**config.mk**
```make
export PLATFORM = asap7
export DESIGN_NAME = vec_inst_decode
export DESIGN_NICKNAME = d
export VERILOG_FILES = /design/src/rtl/vec_inst_decode.sv
export SDC_FILE = /design/constraint.sdc
export NUM_CORES = 1
export LEC_CHECK = 0
export BUFFER_PORTS_ARGS = -buffer_cell BUFx2_ASAP7_75t_R
export CAP_MARGIN = 5
export CORE_ASPECT_RATIO = 1.2
export CORE_MARGIN = 0.5
export CORE_UTILIZATION = 25
export CORNER = BC
export CTS_CLUSTER_DIAMETER = 15
export DETAILED_ROUTE_END_ITERATION = 8
export PLACE_DENSITY = 0.44
export SYNTH_ARGS = -nofsm -noshare
export SYNTH_HDL_FRONTEND = slang
export SYNTH_SLANG_ARGS = --single-unit
```
**constraint.sdc**
```tcl
# times in ps, capacitances in fF
create_clock -name clk -period 130 [get_ports clk]
set_clock_uncertainty 5 [all_clocks]
set_input_delay 13 -clock clk [delete_from_list [all_inputs] [get_ports clk]]
set_output_delay 13 -clock clk [all_outputs]
set_load 5 [all_outputs]
```
**src/rtl/vec_inst_decode.sv**
```systemverilog
// Decode stage for the vector ALU path: opcode -> ALU control, then one beat per lane group.
// Optional VEC_DECO_ILLEGAL_TRAP_EN: unmapped opcodes raise a sticky illegal flag instead of issuing a NOP.
module vec_inst_decode #(
   parameter  int VLEN   = 8,
   parameter  int LANES  = 4,
   localparam int NBEATS = VLEN / LANES,
   localparam int BW     = (NBEATS > 1) ? $clog2(NBEATS) : 1
) (
   input  logic          clk,
   input  logic          rst,
   input  logic          in_valid,
   input  logic [3:0]    in_opcode,
   output logic          in_ready,
   output logic          out_valid,
   input  logic          out_ready,
   output logic [2:0]    out_alu,
   output logic          out_wr,
   output logic          out_cmp,
   output logic [BW-1:0] out_beat,
   output logic          out_last
`ifdef VEC_DECO_ILLEGAL_TRAP_EN
   ,output logic         illegal
`endif
);

   localparam logic [BW-1:0] LAST_BEAT = BW'(NBEATS - 1);

   typedef enum logic {IDLE, ISSUE} state_t;

   state_t        state, state_n;
   logic [2:0]    alu_n;
   logic          wr_n, cmp_n, last_n, load, do_load;
   logic [BW-1:0] beat_n;
   logic [2:0]    dec_alu;
   logic          dec_wr, dec_cmp, dec_vec;
`ifdef VEC_DECO_ILLEGAL_TRAP_EN
   logic          dec_legal, illegal_n;
`endif

   assign out_valid = (state == ISSUE);
   assign in_ready  = (state == IDLE) || (out_last && out_ready);

   always_comb begin
      dec_alu = 3'b000;
      dec_wr  = 1'b0;
      dec_cmp = 1'b0;
      dec_vec = 1'b0;
`ifdef VEC_DECO_ILLEGAL_TRAP_EN
      dec_legal = 1'b1;
`endif
      case (in_opcode)
         4'b0100:          dec_alu = 3'b001;
         4'b1101, 4'b1110: begin dec_alu = 3'b001; dec_wr = 1'b1; dec_vec = 1'b1; end
         4'b1111:          begin dec_alu = 3'b111; dec_wr = 1'b1; dec_vec = 1'b1; end
         4'b1000:          begin dec_alu = 3'b010; dec_wr = 1'b1; dec_vec = 1'b1; end
         4'b1001:          begin dec_alu = 3'b011; dec_wr = 1'b1; dec_vec = 1'b1; end
         4'b1010:          begin dec_alu = 3'b100; dec_wr = 1'b1; dec_vec = 1'b1; end
         4'b1011:          begin dec_alu = 3'b101; dec_wr = 1'b1; dec_vec = 1'b1; end
         4'b0101, 4'b0110: begin dec_alu = 3'b011; dec_cmp = 1'b1; end
         4'b0000, 4'b0001: begin dec_alu = 3'b010; dec_wr = 1'b1; end
         default: begin
`ifdef VEC_DECO_ILLEGAL_TRAP_EN
            dec_legal = 1'b0;
`endif
         end
      endcase
   end

   // Next state: advance the beat on a handshake, or load a new instruction when the last beat leaves.
   always_comb begin
      state_n = state;
      alu_n   = out_alu;
      wr_n    = out_wr;
      cmp_n   = out_cmp;
      beat_n  = out_beat;
      last_n  = out_last;
      load    = 1'b0;
      case (state)
         IDLE:  load = in_valid;
         ISSUE: begin
            if (out_ready) begin
               if (!out_last) begin
                  beat_n = out_beat + BW'(1);
                  last_n = (beat_n == LAST_BEAT);
               end else if (in_valid) begin
                  load = 1'b1;
               end else begin
                  state_n = IDLE;
               end
            end
         end
         default: state_n = IDLE;
      endcase
`ifdef VEC_DECO_ILLEGAL_TRAP_EN
      illegal_n = illegal;
      do_load   = load && dec_legal;
      if (load && !dec_legal) begin
         illegal_n = 1'b1;
         state_n   = IDLE;
      end
`else
      do_load = load;
`endif
      if (do_load) begin
         state_n = ISSUE;
         alu_n   = dec_alu;
         wr_n    = dec_wr;
         cmp_n   = dec_cmp;
         beat_n  = '0;
         last_n  = !dec_vec || (NBEATS == 1);
      end
   end

   always_ff @(posedge clk or posedge rst) begin
      if (rst) begin
         state    <= IDLE;
         out_alu  <= 3'b000;
         out_wr   <= 1'b0;
         out_cmp  <= 1'b0;
         out_beat <= '0;
         out_last <= 1'b0;
`ifdef VEC_DECO_ILLEGAL_TRAP_EN
         illegal  <= 1'b0;
`endif
      end else begin
         state    <= state_n;
         out_alu  <= alu_n;
         out_wr   <= wr_n;
         out_cmp  <= cmp_n;
         out_beat <= beat_n;
         out_last <= last_n;
`ifdef VEC_DECO_ILLEGAL_TRAP_EN
         illegal  <= illegal_n;
`endif
      end
   end

endmodule

```
## Word level (Yosys, flattened, before mapping)

Index checks and enable logic that the tools add are counted.

| cells by class | value |
|---|---|
| bitwise logic cells | 1 |
| add/sub/neg operators | 1 |
| mux-type cells | 20 |
| eq/ne operators | 12 |
| reductions and logical operators | 14 |

Operator list:

| operator | count |
|---|---|
| $eq 4x4->1 const B | 7 |
| $mux 1 | 18 |
| $pmux 3 s6 | 1 |
| $eq 4x3->1 const B | 3 |
| $reduce_or 3->1 | 3 |
| $reduce_or 9->1 | 1 |
| $reduce_or 7->1 | 1 |
| $eq 4x1->1 const B | 1 |
| $logic_not 4->1 | 1 |
| $reduce_bool 2->1 | 2 |
| $reduce_and 3->1 | 1 |
| $ne 2x1->1 const B | 1 |
| $pmux 1 s2 | 1 |
| $reduce_and 2->1 | 1 |
| $reduce_or 2->1 | 1 |
| $add 1x1->1 const B | 1 |
| $logic_and 1x1->1 | 1 |
| $logic_not 1->1 | 1 |
| $logic_or 1x1->1 | 1 |
| $not 1->1 | 1 |

| word-level totals | value |
|---|---|
| word-level logic and storage cells | 54 |
| input bits | 8 |
| register bits | 8 |

## Logic depth before layout (Yosys ltp)

| depth | value |
|---|---|
| depth in word-level cells | 6 |
| mapped depth | 5 |

## Least setup slack after synthesis

No wires, ideal clock.

| timing | value |
|---|---|
| kind | register to register |
| from | reg out_last |
| to | reg out_cmp |
| path slack | -28.3 ps |
| path buffers | 1 |
| required time | 110.3 ps |
| data arrival time | 138.6 ps |
| stages on the path, launching flop included | 6 |
| cell sequence | DFFASRHQNx1 > INVx4 > AO21x1 > BUFx6f > AND5x1 > AO21x2 |

| between the ends | value |
|---|---|
| word-level cells in the longest chain between the ends | 3 |

Ends and longest elaborated chain:

| what | RTL line | text |
|---|---|---|
| start: declaration | 20 | `output logic out_last` |
| start signal: assignment | 131 | `out_last <= last_n;` |
| $mux 1 | 82 | `if (!out_last) begin` |
| $mux 1 | 81 | `if (out_ready) begin` |
| $pmux 1 s2 | 78 | `case (state)` |
| end signal: assignment | 129 | `out_cmp <= cmp_n;` |
| end: declaration | 18 | `output logic out_cmp,` |

No other way between the ends.
A chain may end at the register's enable or synchronous reset.

## Worst setup path in the final report

| timing | value |
|---|---|
| from | reg out_last |
| to | out in_ready |

| between the ends | value |
|---|---|
| word-level cells in the longest chain between the ends | 2 |

Ends and longest elaborated chain:

| what | RTL line | text |
|---|---|---|
| $logic_and 1x1->1 | 41 | `assign in_ready = (state == IDLE) \|\| (out_last && out_ready);` |
| $logic_or 1x1->1 | 41 |  |
| end: declaration | 13 | `output logic in_ready,` |

No other way between the ends.

==> reports/qor.yml <==
cells_and_area:
  final_layout_size_suffix_gt1_frac: 0.5165
  multi_input_area_um2: 3.470
  fin_area_um2: 11.34
  num-nets-final: 101
  final_cell_mix: "BUFx2, INVx1, DFFASRHQNx1, TIEHIx1, BUFx3"
  antenna_cells: 0
  layout_commonest_cell: "BUFx2"
  areaGrowthSynthToFinish_pct: 55.60
  fillers: 154
  seqCellArea_um2: 3.033
  fin_util: 0.4116
grt:
  grtUsagem4: 0.01895
  grt_use_m3: 0.07252
  grt-busiest-layer: "M2"
  grt_max_degree: 9
  first_global_vias: 580
  use_m2: 0.09473
  grt_pass1_wl_um: 222
  grt-ovfl-total: 0
  grt_usage: 0.04314
clock_network:
  clk-insertion-delay-late_ps: 27
  clock_sinks: 8
  cts_buffers: 3
  cts_tree: "done"
  clockBufferDepth: 2
  path_clk_slew_ps: 11
  clockRootBuffer: "BUFx2"
  htree_levels: 1
run_status:
  status: "finished with violations"
  violations: "setup timing"
routing:
  drc_errors: 0
  antenna_left: 0
  drt_iter0_markers: 7
  wl_per_cell_um: 0.9925
  totalWireLength_um: 132
  vias_per_cell: 4.429
  first_pass_iters: 2
  dr_total_vias: 589
sta:
  drv_slew: 0
  hold_ws_ps: 1.130
  min_period_ps: 149.0
  rsz0062_at_grt: "yes"
  fmax_mhz: 6710
  finalCritPeriodShare: 1.146
  hold_viol_final: 0
  fin_tns_setup_ps: -138.4
  worst_pin_slew_ps: 46.89
  fin_ws_ps: -19.02
  setup_viol: 9
  relSlewSlack: 0.8535
pwr:
  irDropWorstVdd_mv: 10.44
  total_leakage_power_nw: 5.750
  power.density_nw_per_um2: 36350
placement:
  portBuffers: 16
  hpwl_um: 106.5
  place_worst_setup_slack_ps: -23.17
  gp_congestion: 0.4796
  placed_cell_area_um2: 10.29
setup_path:
  worstSetupEndpointType: "primary output"
  reg2reg_slack_ps: -18
  startpoint_type: "flop"
  critPathKind: "reg2out"
  cp_max_fo: 8
  required_ps: 112
  cp.arrival_ps: 131
floorplanning:
  ios: 17
  start_util: 0.2646
  coreArea_um2: 27.56
  dieArea_um2: 41.00
  die_y_um: 6.915
  fp.dieW_um: 5.929
  rows: 21
job:
  drv_cap: 0
synthesis:
  syn_area_um2: 7.290
  synth_cell_types: 19
  synth.yosys.seq_area_share: 0.4160
  synthCells: 57
  syn_avg_cell_area_um2: 0.1279
  ys_seq_elements: 8
  yosysWarnings: 1
min_path:
  hold_class: "in2async"
[final cells by class]
class,count,area share
tie,8,0.03085
sequential,8,0.2674
timing repair buffer,26,0.2031
tap,42,0.1080
clock buffer,3,0.01928
inverter,15,0.06555
multi-input combinational,31,0.3059
[critical path: stages, from the launching register on]
cell and delay (ps):
DFFASRHQNx1 51, INVx4 8, AO21x2 25, BUFx6f 18
[synthesized netlist by cell type]
cell type / n / area [µm²]
INVx1: 14 / 0.6124
DFFASRHQNx1: 8 / 3.033
AO21x1: 6 / 0.5249
OA211x2: 5 / 0.5832
OA21x2: 5 / 0.5103
NAND2x1: 3 / 0.2624
AND3x1: 2 / 0.1750
OR3x1: 2 / 0.1750
XOR2x2: 2 / 0.3208
AND5x1: 1 / 0.1166
AO21x2: 1 / 0.1021
AO22x1: 1 / 0.1312
AOI21x1: 1 / 0.1166
BUFx3: 1 / 0.08748
BUFx6f: 1 / 0.1458
INVx4: 1 / 0.08748
OAI21x1: 1 / 0.1166
OAI22x1: 1 / 0.1458
TIEHIx1: 1 / 0.04374
[through the flow]
step	cells	power (W)
floorplan	64	0.0002693
global placement	124	0.0003184
detailed placement	124	0.0003189
CTS	130	0.0003965
global route	133	0.0004257
finish	133	0.0004123
[sequential cells by signal, indices dropped and copies added, names as in the netlist]
name,flops
out_alu,3
out_beat,1
out_cmp,1
out_last,1
out_valid,1
out_wr,1
[routing by layer]
layer,part of all wire,routed length (µm),up-vias
M1,-,-,248
M2,0.40,53,301
M3,0.48,63,28
M4,0.053,7,12
M5,0.053,7,0
M6,0,0,0
M7,0,0,-
[power by group]
part / leakage [nW] / internal (W) / switching (W)
clock network: 0.130 / 0.0000308 / 0.0000296
registers: 0.941 / 0.000113 / 0.0000157
logic: 4.68 / 0.000111 / 0.000112
total: 5.75 / 0.000255 / 0.000158
[what timing repair did]
item / 4_1_cts / 5_1_grt
resized for setup: 9 / 5
pin swaps: 2 / 4
setup endpoints to repair: 11 / 10
setup buffers: 2 / 3
hold buffers: 1 / 0
endpoints found under the hold margin: 8 / 0
gates cloned: 0 / 0
[final timing paths]
kind / from / endpoint / depth (start not counted)
worst max register to register: out_last / out_last / 6
worst max-delay path: out_last / in_ready / 3
worst min-delay path: rst / out_alu[1] / 3
worst min register to register: out_alu[1] / out_alu[1] / 1
max in group asynchronous: rst / out_alu[2] / 3
min in group clk: in_valid / out_valid / 3
[cells by family after synthesis]
group	count (synthesis)	share of synthesized area
AND/OR/NAND/NOR	8	0.1000
XOR/XNOR	2	0.04400
flip-flops	8	0.4160
buffers and inverters	17	0.1280
other	1	0.006000
AO/OA/AOI/OAI	21	0.3060
Power figures use the tool's default switching activity.
